==> src/rtl/hdlc_tx_pkg.sv <==
// Shared HDLC transmit definitions: byte kinds, frame sequencer states and line patterns.
package hdlc_tx_pkg;

  localparam int unsigned BYTE_W = 8;
  localparam int unsigned FCS_W  = 16;
  localparam int unsigned KIND_W = 2;

  localparam logic [BYTE_W-1:0] FLAG_BYTE  = 8'h7E;
  localparam logic [BYTE_W-1:0] ABORT_BYTE = 8'hFE;
  localparam logic [BYTE_W-1:0] IDLE_BYTE  = 8'hFF;

  typedef enum logic [KIND_W-1:0] {
    KIND_IDLE  = 2'd0,
    KIND_FLAG  = 2'd1,
    KIND_DATA  = 2'd2,
    KIND_ABORT = 2'd3
  } tx_kind_t;

  typedef enum logic [2:0] {
    IDLE   = 3'd0,
    START  = 3'd1,
    DATA   = 3'd2,
    FCS_LO = 3'd3,
    FCS_HI = 3'd4,
    END    = 3'd5,
    ABORT  = 3'd6
  } tx_state_t;

  // A frame must carry at least one data byte and fit the buffer.
  function automatic logic sizeInRange(input logic [BYTE_W-1:0] size, input int unsigned maxBytes);
    return (size != 8'd0) && (32'(size) <= maxBytes);
  endfunction

endpackage

==> src/rtl/hdlc_tx_bytecnt.sv <==
// Data byte counter: holds the frame size and flags the slot that takes the last data byte.
module hdlc_tx_bytecnt
  import hdlc_tx_pkg::*;
(
  input  logic              Clk,
  input  logic              Rst,
  input  logic              load,
  input  logic [BYTE_W-1:0] size,
  input  logic              inc,
  output logic              lastByte_c
);

  logic [BYTE_W-1:0] sizeQ;
  logic [BYTE_W-1:0] countQ;

  always_ff @(posedge Clk) begin
    if (Rst) begin
      sizeQ  <= '0;
      countQ <= '0;
    end else if (load) begin
      sizeQ  <= size;
      countQ <= '0;
    end else if (inc) begin
      countQ <= countQ + 8'd1;
    end
  end

  // True while the byte about to be taken brings the count up to the frame size.
  assign lastByte_c = ((countQ + 8'd1) == sizeQ);

endmodule

==> src/rtl/hdlc_tx_frame_ctrl.sv <==
// HDLC transmit byte sequencer: picks idle/flag/data/FCS/abort for each serializer slot
// and generates the Tx status bits.
module hdlc_tx_frame_ctrl
  import hdlc_tx_pkg::*;
#(
  parameter int unsigned MAX_FRAME_BYTES = 126
) (
  input  logic              Clk,
  input  logic              Rst,
  input  logic              Tx_Enable,
  input  logic              Tx_AbortFrame,
  input  logic [BYTE_W-1:0] Tx_FrameSize,
  input  logic [BYTE_W-1:0] Tx_DataOutBuff,
  input  logic              Tx_NewByte,
  input  logic              Tx_FCSDone,
  input  logic [FCS_W-1:0]  Tx_FCS,
  output logic              Tx_RdBuff,
  output logic              Tx_StartFCS,
  output logic              Tx_WriteFCS,
  output logic [BYTE_W-1:0] Tx_Data,
  output logic [KIND_W-1:0] Tx_ByteKind,
  output logic              Tx_ValidFrame,
  output logic              Tx_Done,
  output logic              Tx_AbortedTrans
);

  tx_state_t stateQ, stateD;
  logic      abortPendQ, abortPendD;

  logic accept_c, inFrame_c, abortReq_c, fcsErr_c, abortSlot_c, lastByte_c, cntInc_c;

  logic [BYTE_W-1:0] dataD;
  tx_kind_t          kindD;
  logic              rdD, startD, writeD, validD, doneD, abortedD;

  assign accept_c    = (stateQ == IDLE) && Tx_Enable && sizeInRange(Tx_FrameSize, MAX_FRAME_BYTES);
  assign inFrame_c   = stateQ inside {START, DATA, FCS_LO, FCS_HI, END};
  assign abortReq_c  = Tx_AbortFrame && (accept_c || (stateQ == START) || (Tx_ValidFrame && inFrame_c));
  assign fcsErr_c    = (stateQ == FCS_LO) && !Tx_FCSDone;
  assign abortSlot_c = Tx_NewByte && inFrame_c && (abortPendQ || fcsErr_c);

  hdlc_tx_bytecnt u_bytecnt (
    .Clk        (Clk),
    .Rst        (Rst),
    .load       (accept_c),
    .size       (Tx_FrameSize),
    .inc        (cntInc_c),
    .lastByte_c (lastByte_c)
  );

  always_ff @(posedge Clk) begin
    if (Rst) begin
      stateQ          <= IDLE;
      abortPendQ      <= 1'b0;
      Tx_Data         <= IDLE_BYTE;
      Tx_ByteKind     <= KIND_IDLE;
      Tx_RdBuff       <= 1'b0;
      Tx_StartFCS     <= 1'b0;
      Tx_WriteFCS     <= 1'b0;
      Tx_ValidFrame   <= 1'b0;
      Tx_Done         <= 1'b1;
      Tx_AbortedTrans <= 1'b0;
    end else begin
      stateQ          <= stateD;
      abortPendQ      <= abortPendD;
      Tx_Data         <= dataD;
      Tx_ByteKind     <= kindD;
      Tx_RdBuff       <= rdD;
      Tx_StartFCS     <= startD;
      Tx_WriteFCS     <= writeD;
      Tx_ValidFrame   <= validD;
      Tx_Done         <= doneD;
      Tx_AbortedTrans <= abortedD;
    end
  end

  always_comb begin
    stateD = stateQ;
    if (abortSlot_c) begin
      stateD = ABORT;
    end else begin
      case (stateQ)
        IDLE:    if (accept_c) stateD = START;
        START:   if (Tx_NewByte) stateD = DATA;
        DATA:    if (Tx_NewByte && lastByte_c) stateD = FCS_LO;
        FCS_LO:  if (Tx_NewByte) stateD = FCS_HI;
        FCS_HI:  if (Tx_NewByte) stateD = END;
        END:     if (Tx_NewByte) stateD = IDLE;
        ABORT:   stateD = IDLE;
        default: stateD = IDLE;
      endcase
    end
    // A pending abort only survives while a frame is still being sent.
    abortPendD = 1'b0;
    if ((stateD != IDLE) && (stateD != ABORT)) abortPendD = abortPendQ || abortReq_c;
  end

  always_comb begin
    dataD    = Tx_Data;
    kindD    = tx_kind_t'(Tx_ByteKind);
    rdD      = 1'b0;
    startD   = 1'b0;
    writeD   = 1'b0;
    cntInc_c = 1'b0;
    validD   = Tx_ValidFrame;
    doneD    = Tx_Done;
    abortedD = Tx_AbortedTrans;
    if (abortSlot_c) begin
      dataD    = ABORT_BYTE;
      kindD    = KIND_ABORT;
      validD   = 1'b0;
      abortedD = 1'b1;
    end else begin
      case (stateQ)
        IDLE: begin
          // Entering IDLE after the closing flag retires the frame one cycle later.
          validD = 1'b0;
          if (accept_c) begin
            doneD    = 1'b0;
            abortedD = 1'b0;
          end else begin
            doneD = 1'b1;
          end
          if (Tx_NewByte) begin
            dataD = IDLE_BYTE;
            kindD = KIND_IDLE;
          end
        end
        START: if (Tx_NewByte) begin
          dataD  = FLAG_BYTE;
          kindD  = KIND_FLAG;
          startD = 1'b1;
          validD = 1'b1;
        end
        DATA: if (Tx_NewByte) begin
          dataD    = Tx_DataOutBuff;
          kindD    = KIND_DATA;
          rdD      = 1'b1;
          cntInc_c = 1'b1;
          writeD   = lastByte_c;
        end
        FCS_LO: if (Tx_NewByte) begin
          dataD = Tx_FCS[7:0];
          kindD = KIND_DATA;
        end
        FCS_HI: if (Tx_NewByte) begin
          dataD = Tx_FCS[15:8];
          kindD = KIND_DATA;
        end
        END: if (Tx_NewByte) begin
          dataD = FLAG_BYTE;
          kindD = KIND_FLAG;
        end
        ABORT:   doneD = 1'b1;
        default: ;
      endcase
    end
  end

endmodule

==> config.mk <==
export PLATFORM = ihp-sg13g2
export DESIGN_NAME = hdlc_tx_frame_ctrl
export DESIGN_NICKNAME = d
export VERILOG_FILES = /design/src/rtl/hdlc_tx_pkg.sv /design/src/rtl/hdlc_tx_bytecnt.sv /design/src/rtl/hdlc_tx_frame_ctrl.sv
export SDC_FILE = /design/constraint.sdc
export NUM_CORES = 1
export LEC_CHECK = 0
export BUFFER_PORTS_ARGS = -buffer_cell sg13g2_buf_4
export CAP_MARGIN = 20
export CORE_AREA = 20 20 111 114
export CTS_CLUSTER_SIZE = 7
export DETAILED_ROUTE_END_ITERATION = 7
export DIE_AREA = 0 0 131 134
export PLACE_DENSITY = 0.76
export SYNTH_ARGS = -nofsm -noshare
export SYNTH_HDL_FRONTEND = slang
export SYNTH_SLANG_ARGS = --single-unit
==> constraint.sdc <==
create_clock -name Clk -period 1.1 [get_ports Clk]
set_input_delay 0.11 -clock Clk [delete_from_list [all_inputs] [get_ports Clk]]
set_output_delay 0.11 -clock Clk [all_outputs]
set_load 0.05 [all_outputs]
==> key figures, run 1 <==
Status
  • Status: complete, but fails checks
  • Failing checks: negative setup slack

STA
  • Slew HR: 0.915
  • Fin Hold WS: 0.0387 ns
  • Slew of the pin with the lowest slew margin: 0.214 ns
  • TNS Setup: -0.0324 ns
  • Worst setup margin: -0.0113 ns
  • Unrepaired setup endpoints after global routing: yes
  • Final Slew Violations: 0
  • Final setup fails: 4
  • Fin crit period: roughly 1.1 ns
  • Max-fanout violation count: 0
  • Hold Fails Final Rpt: 0
  • Max Fclk: 900 MHz
  • Layout Skew: about 0.0060 ns
  • Final Cycle Share: 1.01

Worst hold path
  • Hold Path Class: input port to flop

Cells and area
  • Post-route design area: 5820 sq um
  • Layout fillers: 413
  • Final std cells w/o fill: around 420
  • # diodes: 0
  • Nets: 457
  • P&R area growth vs syn: 46.5%
  • Ratio of cells with drive above 1 in the final layout: 0.292

Placement
  • Placed Instances: 389
  • Post-place setup slack: -0.0612 ns
  • Placed Instance Area: ~5300 sq um
  • Hpwl dp: around 7000 um
  • Gp weighted congestion: 0.517
  • Port Buf Inserts: 53

CTS
  • Clock slew at reported path FFs: 0.04 ns
  • Hold bufs inserted after CTS: 0
  • CTS Sinks: 36
  • Clock Latency Late Sink: 0.23 ns
  • Clk root buf: buf_4
  • H-tree lvl count: 3
  • Maximum clock path buffer count: 2
  • TritonCTS buffer count: 9
  • CTS tree: built

Global routing
  • Total GRT Usage: 0.0707
  • Initial antenna violation count: 0
  • Grt total ovfl: 0
  • Largest net degree at the start of global routing: 9
  • Number of global-route vias before repair: about 2,300
  • Global-route wire length before repair: 13,800 um

Pwr
  • Leak Pwr: 0.189 uW
  • Switching power total: 672 uW
  • Switch share: 0.215
  • Int Power: 2450 uW
  • Clock Power Share: 0.196
  • Peak VDD IR: 8.25 mV
  • Seq pwr share: 0.594
  • Power Dens Cells: between 500 and 600 nW/um^2
  • Combinational share of power: 0.210

Setup path
  • Startpoint Class: flop
  • Reg2Reg Capture Point: u_bytecnt.sizeQ[0]
  • Data arrival, critical path: 1.21 ns
  • Req. time, crit path: 1.20 ns
  • Critical path type: flop to flop
  • Crit. End Element: flop
  • Worst setup path startpoint: stateQ[1]
  • R2R cell count: 7
  • CP Max Fanout: 7
  • Crit path to: u_bytecnt.sizeQ[0]
  • Reg2reg setup slack: -0.01 ns
  • R2r startpoint: stateQ[1]

Logic synthesis
  • Synth top cells by count: dfrbpq_1 (36), nor2_1 (30), nand2_1 (28), a21oi_1 (24), o21ai_1 (19)
  • Cell area after synthesis: 3970 sq um
  • Syn avg cell area: ~15 sq um
  • Synth top area share: 0.444
  • Dominant cells by area after synthesis: dfrbpq_1 (44%), nor2_1 (5.5%), a21oi_1 (5.5%)
  • Top-count cell post-synth: dfrbpq_1
  • Dominant synthesized flop cell: dfrbpq_1
  • Syn Inst Count: 260
  • Unique cell type count in the Yosys netlist: 34
  • FF+latch count, synth: 36
  • Sequential-to-total area share from yosys stat: 0.444
  • Synthesis Warnings: 1
  • Post-synth top area cell: dfrbpq_1

Routing
  • Routed length per placed instance: 21.2 um
  • # DRC: 0
  • Drt first pass iters: 4
  • Via-to-Cell Ratio: 5.28
  • Drt total wl: 8940 um
  • First DRT Iteration DRCs: 162
  • Post-route antenna net violation count: 0
  • Via count: between 2,000 and 2,500

Die
  • Die area: ~18,000 sq um
  • Core region area: 8230 sq um
  • DIE WIDTH: roughly 130 um
  • Site Rows: 24
  • # IOs: 54
  • N_taps: 0
  • Initial Utilization: 0.483
  • Die Y: between 100 and 150 um

Flow run
  • Max-cap check violation count: 0
==> stage by stage <==
| step | power (uW) | utilization |
|---|---|---|
| final | 3120 | 0.707 |
| after global routing | 3270 | 0.707 |
| after CTS | 3090 | 0.672 |
| after detailed placement | 2450 | 0.644 |
| after global placement | 2440 | 0.644 |
| after floorplan | 2210 | - |
==> sequential cells by signal, indices dropped and copies added, names as in the netlist, 2 cells and up <==
| signal | cells |
|---|---|
| Tx_Data | 8 |
| stateQ | 3 |
| u_bytecnt.sizeQ | 8 |
| Tx_ByteKind | 2 |
| u_bytecnt.countQ | 8 |
==> worst min path at each step <==
stage	end	slack, ns	cells after the start	startpoint
2_1_floorplan	u_bytecnt.sizeQ[0]	0.22	2	Tx_FrameSize[0]
3_3_place_gp	stateQ[1]	0.27	2	Rst
3_5_place_dp	stateQ[1]	0.27	2	Rst
4_1_cts	stateQ[1]	0.02	2	Rst
5_1_grt	Tx_AbortedTrans	0.02	2	Rst
6_report	Tx_AbortedTrans	0.04	2	Rst
==> layer usage <==
layer   wire [um]  GRT usage  vias up
Metal4        290          0        0
Metal2       5080      0.194      969
Metal5          0          0        -
Metal3       3570      0.102       46
Metal1          -          -     1207
==> critical path, cell delays in order, from the launching register on <==
cell and delay [ns]:
dfrbpq_2 0.21, nor3_2 0.11, nand3b_1 0.16, or3_2 0.25, buf_2 0.10, buf_8 0.08
nand2_2 0.03, a21oi_2 0.05
==> power groups by stage <==
stage | logic, uW | registers (uW) | clock network (uW)
floorplan | 290 | 1920 | 0
global placement | 565 | 1870 | 0
detailed placement | 575 | 1870 | 0
CTS | 590 | 1850 | 641
global route | 712 | 1860 | 696
finish | 655 | 1860 | 613
==> what timing repair did <==
| action | 4_1_cts | 5_1_grt |
|---|---|---|
| setup buffers | 9 | 11 |
| gates cloned | 0 | 0 |
| gates resized for setup | 4 | 48 |
| setup endpoints to repair | 9 | 24 |
| pin swaps | 4 | 24 |
==> cell families (layout without fill, tap and decap cells) <==
logic type | after synthesis | after routing | synth area share
and+or+nand+nor | 124 | 124 | 0.281
AOI/OAI and AO/OA | 56 | 56 | 0.140
DFF | 36 | 36 | 0.444
buffers and inverters | 21 | 147 | 0.0480
xor gates and xnor gates | 16 | 16 | 0.0585
muxes | 6 | 6 | 0.0274
other | 1 | 36 | 0.00183
==> cells in the final DEF (no fill, tap or decap), types with 2 or more instances in the layout <==
cell type  instances
nor2b_1            7
buf_2             11
o21ai_1           19
nand2_2           10
a22oi_1            5
buf_8              6
nand2_1           19
nor3_1             4
xor2_1            10
nor2_1            25
nand4_1            2
nand2b_1          11
nand3_1           10
nor3_2             6
buf_4             63
dfrbpq_2           7
a21oi_2            8
and2_1             6
buf_1             55
nand3b_1           2
a21oi_1           16
or2_1              2
mux2_1             6
xnor2_1            6
dfrbpq_1          29
and3_1             4
nor2_2             5
nor4_2             4
a21o_1             3
tiehi             36
inv_1             12
a221oi_1           5
==> layout make-up <==
| cell class | instances | area (sq um) | area share |
|---|---|---|---|
| tie cells | 36 | 261 | 0.0449 |
| multi-input cells | 202 | 2160 | 0.371 |
| clock inverters | 4 | 21.8 | 0.00374 |
| repair buffers | 126 | 1420 | 0.245 |
| flip-flops and latches | 36 | 1780 | 0.305 |
| inverters | 8 | 43.5 | 0.00749 |
| clock buffers | 9 | 131 | 0.0225 |
No activity file was read; power rests on OpenSTA's default activity.
==> run 2: changes to the inputs <==
--- a/config.mk
+++ b/config.mk
@@ -7,11 +7,13 @@
 export LEC_CHECK = 0
 export BUFFER_PORTS_ARGS = -buffer_cell sg13g2_buf_4
 export CAP_MARGIN = 20
-export CORE_AREA = 20 20 111 114
+export CELL_PAD_IN_SITES_DETAIL_PLACEMENT = 1
+export CELL_PAD_IN_SITES_GLOBAL_PLACEMENT = 2
+export CORE_AREA = 20 20 133 136
 export CTS_CLUSTER_SIZE = 7
 export DETAILED_ROUTE_END_ITERATION = 7
-export DIE_AREA = 0 0 131 134
-export PLACE_DENSITY = 0.76
+export DIE_AREA = 0 0 153 156
+export PLACE_DENSITY_LB_ADDON = 0.1
 export SYNTH_ARGS = -nofsm -noshare
 export SYNTH_HDL_FRONTEND = slang
 export SYNTH_SLANG_ARGS = --single-unit
==> run 2 against run 1 <==
Total power is 0.71% higher. Clock skew is 0.0011 ns lower. First-iteration DRC count is 54% lower. Global-route usage is 1.4 points lower. The flow now finishes without violations. Maximum frequency is 1.8% higher. Critical path depth stayed put. Utilization is 24 points lower. Cell count is 1.7% lower. Worst hold slack worse by 0.0084 ns. Sequential power hardly changed. Via count is 3.4% lower. Highest routed layer unchanged. Design area is 1.3% lower.
==> key figures, run 2 (same netlist as run 1, synthesis figures left out) <==
Flow run
  • Max-cap check violation count: 0

CTS
  • Maximum clock path buffer count: 2
  • Clock slew at reported path FFs: about 0.040 ns
  • H-tree lvl count: 3
  • TritonCTS buffer count: 9
  • Clk root buf: buf_4
  • Clock Latency Late Sink: around 0.23 ns
  • CTS Sinks: 36
  • Hold bufs inserted after CTS: 0
  • CTS tree: built

Placement
  • Gp weighted congestion: 0.513
  • Placed Instance Area: 5400 sq um
  • Hpwl dp: 7860 um
  • Port Buf Inserts: 53
  • Post-place setup slack: -0.0898 ns

STA
  • Fin Hold WS: around 0.030 ns
  • Final Cycle Share: 0.993
  • Unrepaired setup endpoints after global routing: yes
  • Final setup fails: 0
  • Worst setup margin: between 0.008 and 0.009 ns
  • Slew HR: 0.921
  • Hold Fails Final Rpt: 0
  • Fin crit period: ~1.1 ns
  • Layout Skew: approximately 0.005 ns
  • Max-fanout violation count: 0
  • Max Fclk: slightly above 900 MHz
  • Final Slew Violations: 0
  • Slew of the pin with the lowest slew margin: 0.197 ns

Cells and area
  • Multi-input logic area: 2100 sq um
  • Ratio of cells with drive above 1 in the final layout: 0.271
  • Nets: 450
  • P&R area growth vs syn: 44.5%
  • Layout fillers: about 900
  • Sequential cell area: approximately 1800 sq um
  • Commonest non-fill, non-tap cell in the layout: buf_4
  • Post-route design area: 5740 sq um
  • Biggest regs: Tx_Data (8), u_bytecnt.countQ (8), u_bytecnt.sizeQ (8)
  • # diodes: 0
  • Final Util: 0.464
  • Commonest non-fill, non-tap cells in the layout: buf_4 (65), buf_1 (48), tiehi (36)

Status
  • Status: finished clean

Die
  • Die area: approximately 24,000 sq um
  • Die Y: around 160 um
  • Core region area: roughly 12,000 sq um
  • N_taps: 0
  • Site Rows: 29
  • Initial Utilization: 0.321
  • # IOs: 54
  • DIE WIDTH: 153 um

Setup path
  • Reg2Reg Capture Point: u_bytecnt.sizeQ[3]
  • Worst setup path startpoint: stateQ[2]
  • Critical-path cell list: nor3_2, nand3b_1, buf_2, nor3_2, buf_8, nand2_2, a21oi_1
  • R2R cell count: 7
  • Max incr delay on CP: 0.22 ns
  • Critical path type: flop to flop
  • WP depth: 7
  • Crit. End Element: flop
  • Crit path to: u_bytecnt.sizeQ[3]
  • CP Max Fanout: 8
  • Reg2reg setup slack: between 0.008 and 0.009 ns
  • Data arrival, critical path: 1.19 ns
  • Family with the most delay on the worst path: simple AND/OR/NAND/NOR gates
  • CP Buf/Inv Count: 2
  • CP max stage cell: dfrbpq_2
  • Startpoint Class: flop
  • Critical Path Most Common Cell: nor3_2
  • R2r startpoint: stateQ[2]
  • Req. time, crit path: 1.20 ns

Global routing
  • Total GRT Usage: 0.0568
  • Number of global-route vias before repair: around 2,400
  • Largest net degree at the start of global routing: 9
  • Initial antenna violation count: 0
  • Grt total ovfl: 0
  • Global-route wire length before repair: 15,100 um

Routing
  • Post-route antenna net violation count: 0
  • Drt first pass iters: 4
  • First DRT Iteration DRCs: 75
  • Via count: 2,146
  • Via-to-Cell Ratio: 5.18
  • Routed length per placed instance: 23.1 um
  • # DRC: 0
  • Drt total wl: approximately 9600 um

Pwr
  • Total power: approximately 3100 uW
  • Power Dens Cells: 548 nW/um^2
  • Leak Pwr: 0.407 uW
  • Peak VDD IR: 4.68 mV

Worst hold path
  • Hold Path Class: input port to flop
run 2: cell types whose count changed in the layout (fill, tap and decap cells not counted), moves of 2 or more:
cell	previous run	this run
buf_4	63	65
buf_2	11	9
nor2_1	25	28
a21oi_2	8	4
buf_1	55	48
nor2_2	5	2
a21oi_1	16	20
nor3_1	4	7
nor3_2	6	3
run 2: per-layer routing:
metal	up-vias	GRT usage	wire [um]
Metal1	1198	-	-
Metal2	938	0.132	4970
Metal3	10	0.0996	4580
Metal4	0	0	29
Metal5	-	0	0
run 2: worst min-delay path by stage:
stage | start | to | slack (ns) | cells after the start
after global placement | Rst | stateQ[1] | 0.27 | 2
after global routing | Rst | stateQ[1] | 0.01 | 2
after CTS | Rst | stateQ[1] | 0.02 | 2
after floorplan | Tx_FrameSize[0] | u_bytecnt.sizeQ[0] | 0.22 | 2
after detailed placement | Rst | stateQ[1] | 0.27 | 2
final | Rst | stateQ[1] | 0.03 | 2
run 2: area by class of cell:
| type | instances | share of cell area |
|---|---|---|
| clock buffer | 9 | 0.0228 |
| clock inverter | 4 | 0.00379 |
| inverter | 8 | 0.00759 |
| multi-input combinational | 202 | 0.366 |
| sequential | 36 | 0.309 |
| tie | 36 | 0.0455 |
| timing repair buffer | 119 | 0.245 |
run 2: metrics by stage:
stage,TNS [ns],std cells
after floorplan,0,295
after global placement,-0.592,397
after detailed placement,-0.730,397
after CTS,0,412
after global routing,-1.25,414
final,0,414
run 2: power by group:
group	switching [uW]	total, uW	internal, uW
clock network	329	640	311
logic	324	649	325
registers	36.4	1860	1820
run 2: worst register-to-register path, delay by kind of cell (launching register included):
kind / cells / stage delay (ns)
AOI/OAI and AO/OA: 1 / 0.06
DFF: 1 / 0.22
buffers and inverters: 2 / 0.24
and+or+nand+nor: 4 / 0.45
run 2: what timing repair did:
item                                    CTS  global route
endpoints found under the setup margin   28            29
pin swaps                                 3            19
hold endpoints to repair                  0             0
gates resized for setup                   7            27
setup buffers                             2             5
